===== src/rtl/cycle_monitor.sv =====
// Run-control cycle counter with per-channel read/write activity counters.
// A run starts from IDLE on enable and ends on CPU halt or cycle-budget exhaustion.

module cycle_monitor_chan #(
    parameter int CNT_WIDTH = 16
) (
    input  logic                 clk,
    input  logic                 rst_n,
    input  logic                 clear,
    input  logic                 count_en,
    input  logic                 valid,
    input  logic                 write,
    output logic [CNT_WIDTH-1:0] rd_cnt,
    output logic [CNT_WIDTH-1:0] wr_cnt
);
    localparam logic [CNT_WIDTH-1:0] CNT_MAX = '1;

    // Counters stick at all-ones rather than wrapping.
    always_ff @(posedge clk or negedge rst_n) begin
        if (!rst_n) begin
            rd_cnt <= '0;
            wr_cnt <= '0;
        end else if (clear) begin
            rd_cnt <= '0;
            wr_cnt <= '0;
        end else if (count_en && valid) begin
            if (write) begin
                if (wr_cnt != CNT_MAX) wr_cnt <= wr_cnt + 1'b1;
            end else begin
                if (rd_cnt != CNT_MAX) rd_cnt <= rd_cnt + 1'b1;
            end
        end
    end
endmodule

module cycle_monitor #(
    parameter int CNT_WIDTH  = 16,
    parameter int MAX_CYCLES = 2000,
    parameter int NUM_CH     = 2
) (
    input  logic                        clk,
    input  logic                        rst_n,
    input  logic                        enable,
    input  logic                        clear,
    input  logic                        halt_in,
    input  logic [NUM_CH-1:0]           ch_valid,
    input  logic [NUM_CH-1:0]           ch_write,
    output logic [CNT_WIDTH-1:0]        cycle,
    output logic [NUM_CH*CNT_WIDTH-1:0] rd_cnt,
    output logic [NUM_CH*CNT_WIDTH-1:0] wr_cnt,
    output logic                        running,
    output logic                        halted,
    output logic                        timeout,
    output logic                        done
);
    typedef enum logic [1:0] {
        IDLE    = 2'd0,
        RUN     = 2'd1,
        HALTED  = 2'd2,
        TIMEOUT = 2'd3
    } state_t;

    localparam logic [CNT_WIDTH-1:0] LAST_CYCLE = CNT_WIDTH'(MAX_CYCLES - 1);

    state_t state_q, state_d;
    logic   run_act;
    logic   at_budget;

    assign run_act   = (state_q == RUN) && !clear;
    assign at_budget = (cycle == LAST_CYCLE);

    always_ff @(posedge clk or negedge rst_n) begin
        if (!rst_n) state_q <= IDLE;
        else        state_q <= state_d;
    end

    // clear outranks halt, and halt outranks the budget.
    always_comb begin
        state_d = state_q;
        if (clear) begin
            state_d = IDLE;
        end else begin
            case (state_q)
                IDLE:    if (enable) state_d = RUN;
                RUN: begin
                    if (halt_in)        state_d = HALTED;
                    else if (at_budget) state_d = TIMEOUT;
                end
                default: state_d = state_q;
            endcase
        end
    end

    always_ff @(posedge clk or negedge rst_n) begin
        if (!rst_n) begin
            cycle <= '0;
            done  <= 1'b0;
        end else begin
            done <= run_act && (halt_in || at_budget);
            if (clear)        cycle <= '0;
            else if (run_act) cycle <= cycle + 1'b1;
        end
    end

    for (genvar i = 0; i < NUM_CH; i++) begin : g_ch
        cycle_monitor_chan #(.CNT_WIDTH(CNT_WIDTH)) u_ch (
            .clk      (clk),
            .rst_n    (rst_n),
            .clear    (clear),
            .count_en (run_act),
            .valid    (ch_valid[i]),
            .write    (ch_write[i]),
            .rd_cnt   (rd_cnt[i*CNT_WIDTH +: CNT_WIDTH]),
            .wr_cnt   (wr_cnt[i*CNT_WIDTH +: CNT_WIDTH])
        );
    end

    assign running = (state_q == RUN);
    assign halted  = (state_q == HALTED);
    assign timeout = (state_q == TIMEOUT);
endmodule


===== config.mk =====
export PLATFORM = ihp-sg13g2
export DESIGN_NAME = cycle_monitor
export DESIGN_NICKNAME = d
export VERILOG_FILES = /design/src/rtl/cycle_monitor.sv
export SDC_FILE = /design/constraint.sdc
export NUM_CORES = 1
export LEC_CHECK = 0
export CAP_MARGIN = 5
export CORE_ASPECT_RATIO = 0.7
export CORE_MARGIN = 30
export CORE_UTILIZATION = 50
export DETAILED_ROUTE_END_ITERATION = 10
export DONT_BUFFER_PORTS = 1
export HOLD_SLACK_MARGIN = 0.03
export MAX_ROUTING_LAYER = Metal4
export PLACE_DENSITY = 0.77
export SLEW_MARGIN = 20
export SYNTH_ARGS = -nofsm -noshare
export SYNTH_HDL_FRONTEND = slang
export SYNTH_SLANG_ARGS = --single-unit

===== constraint.sdc =====
create_clock -name clk -period 3.9 [get_ports clk]
set_input_delay 0.39 -clock clk [delete_from_list [all_inputs] [get_ports clk]]
set_output_delay 0.39 -clock clk [all_outputs]
set_load 0.01 [all_outputs]

==> metrics, run 1 <==
wire length on Metal2=7930 um; multiplexer area fraction after synthesis=0.921%; layout cell share with drive strength beyond 1=under 10%; Final Total Pwr=2.09 mW; Data arrival, critical path=1840 ps; violated checks=fanout limit; synthesized cell area=roughly 8000 um2; Max Cap Viol=0; peak supply drop=between 1.5 and 2 mV; Syn Area/Cell=~17 um2; clock root buffer=buf_8; Max Clock Freq=0.596 GHz; fin nets=481; Worst R2R End=g_ch[1].u_ch.wr_cnt[8]; WP data required=4060 ps; pwr dens=between 200 and 250 nW/um2; Yosys warning count=1; placed insts=around 450; port bufs=0; CP max-delay cell=nand3b_1; initial DRC count=187; reg2reg path depth=7; Hold Path Class=in2reg; Worst-Margin Slew=317 ps; ys flop type=dfrbpq_1; Detail Placement HPWL=~11000 um; outcome=finished with violations; Area contributors post-synth=dfrbpq_1, nor2_1, xor2_1; initial core utilization=51.6%; Synth Instances=approximately 470; Synth area leader=dfrbpq_1; Netlist cell types=34; FP Rows=27; crit share post-route=43.0%; Layout area overhead=8.01%; cell class contributing the biggest share of worst-path delay=simple AND/OR/NAND/NOR gates; Fin. Hold Viols=0; Die Height=165 um; final slew viol count=0; DR WL/cell=approximately 32 um; Max-slew headroom=between 80 and 90%; Post-CTS Resized=0; simple-gate share of the synthesized area=29.3%; highest metal used=Metal4; CP peak stage delay=~310 ps; Post-CTS Setup Bufs=0; DR DRC count=0; xor/xnor share of the synthesized area=7.18%; CP max FO=8; overall routing resource usage=8.54%; Num CTS Buffers=17; routed vias=about 3.3k; final instance area=between 8000 and 9000 um2; Critical Path Start=state_q[1]; die area=34700 um2; Hold Crit Endpoint=g_ch[1].u_ch.rd_cnt[9]; # setup viols final=0; final WL=15500 um; pin count of the biggest net entering global routing=84; max-fanout violation count=1; Fin Clk Skew=8.92 ps; sequential area share after synthesis=51.6%; Critical path buffers and inverters=2; R2R Setup Slk=2220 ps; Min Hold Slack=147 ps; Crit Reg-Reg Startpoint=state_q[1]; TritonCTS clock tree=done; compound-cell area share of the yosys netlist=under 10%; GP Congestion=0.646; # H-tree levels=4; total grt overflow=0; Critical Path Sink Type=flip-flop; CP Cell Sequence=buf_1 > nand3b_1 > or4_2 > buf_1 > nor3_1 > a21oi_1 > nor3_1; RSZ-0062 raised after global routing=false; hold-fix buffers at CTS=0; Tap Cells=0; routed length on Metal4=around 150 um; core area=15300 um2; fin crit period=1680 ps; area share of the largest cell type after synthesis=about 52%; synthesized net count=478; critical path class=reg2reg; Die Wd=210 um; initial antenna violation count=0; router iterations before antenna repair=4; vias per cell=6.87; CP Launch Type=flip-flop; global-route wire length before repair=24000 um; # diodes=0; Ports=93; vias in the first global route=between 3k and 4k; Worst-Skew Late Latency=300 ps; ANT nets after route=0; Clock Path Buffers=2; largest family of logic cells by synthesized area=simple AND/OR/NAND/NOR gates; Placed Area=7690 um2; Metal3 wire len=7460 um; Pleak=469 nW; worst hold stages=1; clock-pin slew on the worst setup and hold paths=30 ps; setup tns final=0 ps; beginning of the worst hold path=clear; non-filler cells in the finished layout=around 480; synthesized flop and latch total=just over 80; clock sink total=83
==> worst reg2reg max path: stages (launching register included) <==
cell      delay, ps
dfrbpq_1        200
buf_1           130
nand3b_1        310
or4_2           310
buf_1           150
nor3_1          230
a21oi_1         120
nor3_1          100
==> how the worst max path moves through the flow <==
| stage | to | slack (ps) | cells after the start |
|---|---|---|---|
| after detailed placement | g_ch[0].u_ch.rd_cnt[13] | 2220 | 6 |
| after floorplan | g_ch[1].u_ch.wr_cnt[12] | 2550 | 7 |
| after CTS | g_ch[1].u_ch.wr_cnt[8] | 2240 | 7 |
| final | g_ch[1].u_ch.wr_cnt[8] | 2220 | 7 |
| after global routing | g_ch[1].u_ch.wr_cnt[8] | 2070 | 7 |
| after global placement | g_ch[0].u_ch.rd_cnt[13] | 2270 | 6 |
==> routing by layer <==
metal / global-route usage (%) / up-vias
Metal5: - / -
Metal4: 0.0259 / 0
Metal3: 10.5 / 42
Metal2: 14.4 / 1570
Metal1: - / 1704
==> sequential cells by signal (all words and copies together), names as in the netlist <==
register,count
g_ch.u_ch.rd_cnt,32
g_ch.u_ch.wr_cnt,32
cycle,16
state_q,2
done,1
==> power breakdown <==
part	internal, mW	switching, mW	total [mW]
Combinational	0.00658	0.0118	0.0184
Clock	0.623	0.280	0.904
Sequential	1.16	0.00705	1.17
==> synth_stat cells (2+ instances only) <==
cell type,count
nand2b_1,3
nand3b_1,5
nand3_1,25
nor2b_1,16
buf_2,2
nor3_1,28
and3_1,8
nand4_1,27
or3_1,3
a221oi_1,2
inv_1,17
xnor2_1,14
or4_2,2
dfrbpq_1,83
nor4_2,3
mux2_1,4
buf_4,2
a21o_1,2
or2_1,3
and4_1,9
xor2_1,25
nor2_1,60
and2_1,22
nand2_1,23
buf_1,20
nor4_1,4
o21ai_1,21
a21oi_1,30
==> metrics by stage <==
| step | utilization [%] | setup slack [ps] |
|---|---|---|
| after floorplan | - | 2550 |
| after global placement | 50.3 | 2270 |
| after detailed placement | 50.3 | 2220 |
| after CTS | 55.7 | 2240 |
| after global routing | 55.7 | 2070 |
| final | 55.7 | 2220 |
==> cell type report <==
class	count	area [um2]
repair buffers	10	72.6
clock inverters	13	70.8
fillers	801	6770
multi-input cells	343	3460
flip-flops and latches	83	4070
clock buffers	17	749
inverters	17	92.5
==> layout by cell type (no fill, tap or decap), drive strengths merged <==
cell type and n:
nand2 23, inv 30, xor2 25, and3 8
dfrbpq 83, nor3 29, or2 4, a21o 2
a21oi 30, xnor2 14, and4 9, or3 4
nor2 60, nand3b 5, nand4 27, and2 22
o21ai 21, nor2b 16, buf 27, nand2b 3
a221oi 2, nor4 7, nand3 25, mux2 4
or4 3
==> logic make-up (layout without fill, tap and decap cells) <==
| family | after synthesis | count (layout) |
|---|---|---|
| XOR/XNOR | 39 | 39 |
| AO/OA/AOI/OAI | 55 | 55 |
| flip-flops | 83 | 83 |
| multiplexers | 4 | 4 |
| AND/OR/NAND/NOR | 245 | 245 |
| buffers and inverters | 43 | 57 |
Note: power is estimated with default switching activity, not from simulation.
==> run 2: changes to the inputs <==
--- a/config.mk
+++ b/config.mk
@@ -13,7 +13,7 @@
 export DONT_BUFFER_PORTS = 1
 export HOLD_SLACK_MARGIN = 0.03
 export MAX_ROUTING_LAYER = Metal4
-export PLACE_DENSITY = 0.77
+export PLACE_DENSITY = 0.79
 export SLEW_MARGIN = 20
 export SYNTH_ARGS = -nofsm -noshare
 export SYNTH_HDL_FRONTEND = slang
==> constraint.sdc (replaced) <==
create_clock -name clk -period 1.46 [get_ports clk]
set_input_delay 0.146 -clock clk [delete_from_list [all_inputs] [get_ports clk]]
set_output_delay 0.146 -clock clk [all_outputs]
set_load 0.01 [all_outputs]
==> run 2 against run 1 <==
Compared with the run above: the run still ends with fanout limit unresolved; power rose to 2.7 times the previous value; clock skew decreased by 2.2 ps; die area stayed put; final cell count increased by 9.3%; utilization grew 3.1 points; via count grew 7.8%; maximum frequency grew 21%; clock power grew to 2.7 times the previous value; routed wire length grew 9.7%; highest routed layer unchanged.
==> metrics, run 2 (same netlist as run 1, synthesis figures left out) <==
worst hold stages=3; initial core utilization=51.6%; CP max FO=7; Max-slew headroom=a little under nine tenths; critical path class=reg2reg; Num CTS Buffers=17; layout cell share with drive strength beyond 1=6.06%; CP max-delay cell=dfrbpq_1; Layout area overhead=14.0%; overall routing resource usage=9.10%; Die Wd=210 um; setup tns final=0 ps; DR DRC count=0; FP Rows=27; RSZ-0062 raised after global routing=true; Tap Cells=0; final slew viol count=0; Data arrival, critical path=1550 ps; Fin Clk Skew=6.76 ps; peak supply drop=slightly above 9 mV; Critical Path Sink Type=flip-flop; Largest regs=g_ch.u_ch.rd_cnt x32, g_ch.u_ch.wr_cnt x32, cycle x16; commonest non-fill, non-tap cells in the layout=dfrbpq_1, nor2_1, buf_1; CP Launch Type=flip-flop; crit share post-route=between 90 and 100%; beginning of the worst hold path=ch_write[1]; clock sink total=83; Clock Path Buffers=2; most common cell after layout, fill and taps aside=dfrbpq_1; core area=15300 um2; Max Clock Freq=0.724 GHz; Critical Path Start=state_q[0]; vias in the first global route=approximately 3.6k; pin count of the biggest net entering global routing=84; Crit Reg-Reg Startpoint=state_q[0]; DR WL/cell=32.3 um; initial DRC count=198; Fin. Hold Viols=0; # fillers=781; global-route wire length before repair=25800 um; Worst-Skew Late Latency=300 ps; # H-tree levels=4; reg2reg path depth=7; router iterations before antenna repair=4; clock-pin slew on the worst setup and hold paths=30 ps; total grt overflow=0; max-fanout violation count=3; Max Cap Viol=0; WP data required=1620 ps; fin nets=about 530; outcome=finished with violations; fin crit period=1380 ps; Worst-Margin Slew=347 ps; placed insts=479; Hold Path Class=in2reg; die area=34700 um2; routed vias=3575; Detail Placement HPWL=11900 um; clock root buffer=buf_8; CP Cell Sequence=nand3b_1 > buf_1 > nor4_2 > nand4_1 > buf_2 > or3_1 > a21oi_1; pwr dens=around 630 nW/um2; # setup viols final=0; non-filler cells in the finished layout=roughly 530; port bufs=0; Die Height=165 um; # diodes=0; final core occ=approximately three fifths; vias per cell=around 6.8; ANT nets after route=0; CP peak stage delay=240 ps; GP Congestion=around 0.65; Ports=slightly above 90; violated checks=fanout limit; final WL=17000 um; initial antenna violation count=0; Pleak=445 nW; TritonCTS clock tree=done
[run 2: cell count changes in the layout (fill, tap and decap cells not counted)]
cell	delta
nor3_2	+2
buf_8	+1
buf_2	+2
dlygate4sd3_1	+4
buf_1	+36
nor3_1	-2
buf_16	+2
[run 2: report_power, final]
| group | switching, mW | total, mW | internal, mW |
|---|---|---|---|
| combinational | 0.0948 | 0.138 | 0.0427 |
| clock | 0.757 | 2.42 | 1.67 |
| sequential | 0.00656 | 3.10 | 3.10 |
| total | 0.859 | 5.66 | 4.80 |
[run 2: cell type report]
class,instances,area (um2),area share (%)
inverters,17,92.5,1.03
clock inverters,13,70.8,0.787
clock buffers,17,749,8.34
repair buffers,55,532,5.91
multi-input cells,343,3480,38.7
flip-flops and latches,83,4070,45.2
[run 2: path summary, 6_finish.rpt]
kind	endpoint	slack, ps
max	g_ch[1].u_ch.rd_cnt[10]	80
min	g_ch[1].u_ch.rd_cnt[2]	40
max reg2reg	g_ch[1].u_ch.rd_cnt[10]	80
min reg2reg	g_ch[1].u_ch.wr_cnt[10]	360
max in group asynchronous	g_ch[0].u_ch.rd_cnt[2]	1350
min in group asynchronous	g_ch[1].u_ch.wr_cnt[12]	60
[run 2: metal layers]
| metal | routed length (um) | share of wire [%] | track usage (%) |
|---|---|---|---|
| Metal2 | 8750 | 51 | 16.2 |
| Metal3 | 7890 | 46 | 10.6 |
| Metal4 | 404 | 2.4 | 0.104 |
| Metal5 | 0 | 0 | - |
[run 2: what timing repair did]
| item | in CTS | in global routing |
|---|---|---|
| resized for setup | 0 | 3 |
| endpoints found under the hold margin | 128 | 41 |
| setup endpoints to repair | 0 | 9 |
| hold buffers | 4 | 2 |
| setup buffers | 0 | 4 |
[run 2: worst max-delay path: cells and delay by family, from the launching register on]
kind                   cells  cell delay (ps)
AO/OA/AOI/OAI              1               80
flip-flops                 1              240
buffers and inverters      2              240
AND/OR/NAND/NOR            4              690
[run 2: through the flow]
stage	hold WS [ps]	area (um2)	total power, mW	worst slack (ps)
after floorplan	232	7880	3.20	205
after global placement	238	7880	3.19	81.8
after detailed placement	242	7880	3.20	70.3
after CTS	-24.6	8770	5.65	24.5
after global routing	43.2	8990	5.80	-20.4
final	37.6	8990	5.66	77.9
==> run 3: changes to the inputs <==
--- a/config.mk
+++ b/config.mk
@@ -11,9 +11,10 @@
 export CORE_UTILIZATION = 50
 export DETAILED_ROUTE_END_ITERATION = 10
 export DONT_BUFFER_PORTS = 1
-export HOLD_SLACK_MARGIN = 0.03
+export HOLD_SLACK_MARGIN = 0.1
 export MAX_ROUTING_LAYER = Metal4
 export PLACE_DENSITY = 0.79
+export SKIP_CTS_REPAIR_TIMING = 1
 export SLEW_MARGIN = 20
 export SYNTH_ARGS = -nofsm -noshare
 export SYNTH_HDL_FRONTEND = slang
==> run 3 against run 2 <==
Compared with the run above: the run still ends with fanout limit unresolved; sequential share of layout area is 0.082 points lower; final cell count is 0.76% lower; global-route usage is 0.16 points lower; worst hold slack better by 110 ps; count of clock-buffer cells in the layout stayed put; critical path type unchanged; worst setup slack better by 40 ps; routed wire length is 2.0% lower; sequential cell count stayed put.
==> metrics, run 3 (same netlist as run 1, synthesis figures left out) <==
WP depth=5; CP max FO=6; Data arrival, critical path=1510 ps; Die Wd=210 um; most common cell after layout, fill and taps aside=dfrbpq_1; Num CTS Buffers=17; cell class contributing the biggest share of worst-path delay=simple AND/OR/NAND/NOR gates; vias per cell=roughly 6.7; core area=15300 um2; vias in the first global route=3607; FP Rows=27; port bufs=0; Max Clock Freq=0.745 GHz; clock-pin slew on the worst setup and hold paths=roughly 30 ps; P_sw=0.856 mW; global-route wire length before repair=between 20000 and 30000 um; Max-slew headroom=76.3%; CP Launch Type=flip-flop; reg2reg path depth=5; Detail Placement HPWL=around 12000 um; Fin Clk Skew=6.72 ps; violated checks=fanout limit; Critical Path Start=g_ch[1].u_ch.wr_cnt[8]; Placed Area=7880 um2; Worst Setup EP=g_ch[1].u_ch.wr_cnt[0]; setup tns final=0 ps; ANT nets after route=0; # diodes=0; fin nets=between 500 and 600; P_int=4.81 mW; final slew viol count=0; combinational share of power=2.5%; die area=34700 um2; Worst-Skew Late Latency=300 ps; Clk pwr share=42.7%; Pleak=447 nW; Flop pwr share=54.8%; Fin. Hold Viols=0; clock root buffer=buf_8; pin count of the biggest net entering global routing=84; Max Cap Viol=0; commonest non-fill, non-tap cells in the layout=dfrbpq_1, nor2_1, buf_1; switch share=between 15 and 20%; Worst R2R End=g_ch[1].u_ch.wr_cnt[0]; Critical Path Sink Type=flip-flop; peak supply drop=8.95 mV; Largest regs=g_ch.u_ch.rd_cnt x32, g_ch.u_ch.wr_cnt x32, cycle x16; pwr dens=approximately 630 nW/um2; fin crit period=1340 ps; TritonCTS clock tree=done; overall routing resource usage=8.94%; Tap Cells=0; total grt overflow=0; initial DRC count=195; crit share post-route=between 90% and 100%; Final Total Pwr=5.66 mW; Clock Path Buffers=2; # setup viols final=0; clock sink total=a little over 80; R2R Setup Slk=~120 ps; routed vias=3530; Critical path buffers and inverters=0; RSZ-0062 raised after global routing=false; wire length on Metal2=8690 um; Worst-Margin Slew=594 ps; WP data required=1630 ps; final WL=16700 um; Hold Path Class=in2reg; highest metal used=Metal4; CP max-delay cell=nor4_2; Metal3 wire len=7610 um; max-fanout violation count=4; routed length on Metal4=398 um; final instance area=9000 um2; Crit Reg-Reg Startpoint=g_ch[1].u_ch.wr_cnt[8]; Ports=93; DR DRC count=0; router iterations before antenna repair=4; CP Cell Sequence=nand4_1 > nor4_2 > a21oi_1 > xnor2_1 > nor2_1; critical path class=reg2reg; outcome=finished with violations; layout cell share with drive strength beyond 1=about 6.1%; # H-tree levels=4; final core occ=between 50% and 60%; Die Height=165 um; DR WL/cell=31.9 um; CP peak stage delay=350 ps; GP Congestion=0.650; initial antenna violation count=0; Layout area overhead=14.2%; initial core utilization=around half
-- run 3: power groups by stage --
| stage | sequential (mW) | clock (mW) | combinational [mW] |
|---|---|---|---|
| floorplan | 3.14 | 0 | 0.0631 |
| global placement | 3.13 | 0 | 0.0649 |
| detailed placement | 3.13 | 0 | 0.0679 |
| CTS | 3.10 | 2.45 | 0.0680 |
| global route | 3.10 | 2.55 | 0.157 |
| finish | 3.10 | 2.42 | 0.143 |
-- run 3: area by class of cell --
type | instances | area (um2)
repair buffers | 51 | 555
clock buffers | 17 | 749
inverters | 17 | 92.5
fillers | 773 | 6280
flip-flops and latches | 83 | 4070
multi-input cells | 343 | 3470
clock inverters | 13 | 70.8
-- run 3: worst register-to-register path: cells and delay by family (launching register included) --
| family | cells | stage delay, ps |
|---|---|---|
| and+or+nand+nor | 3 | 680 |
| DFF | 1 | 260 |
| AOI/OAI and AO/OA | 1 | 160 |
| xor gates and xnor gates | 1 | 120 |
-- run 3: how the worst min path moves through the flow --
stage / endpoint / cells after the start / startpoint / slack [ps]
floorplan: state_q[0] / 1 / halt_in / 230
global placement: state_q[0] / 1 / halt_in / 240
detailed placement: g_ch[1].u_ch.rd_cnt[9] / 1 / clear / 240
CTS: g_ch[1].u_ch.rd_cnt[9] / 1 / clear / -70
global route: g_ch[0].u_ch.rd_cnt[12] / 5 / ch_write[0] / 160
finish: g_ch[0].u_ch.rd_cnt[11] / 5 / ch_write[0] / 150
-- run 3: layer usage --
metal | global-route usage (%) | vias to the layer above
Metal5 | - | -
Metal4 | 0.104 | 0
Metal3 | 10.4 | 61
Metal2 | 15.9 | 1677
Metal1 | - | 1792
-- run 3: through the flow --
step	worst slack (ps)	hold WS, ps	cells
after detailed placement	70.3	242	479
after global routing	6.14	157	524
final	118	146	524
after global placement	81.8	238	479
after floorplan	205	232	469
after CTS	66.8	-72.2	509
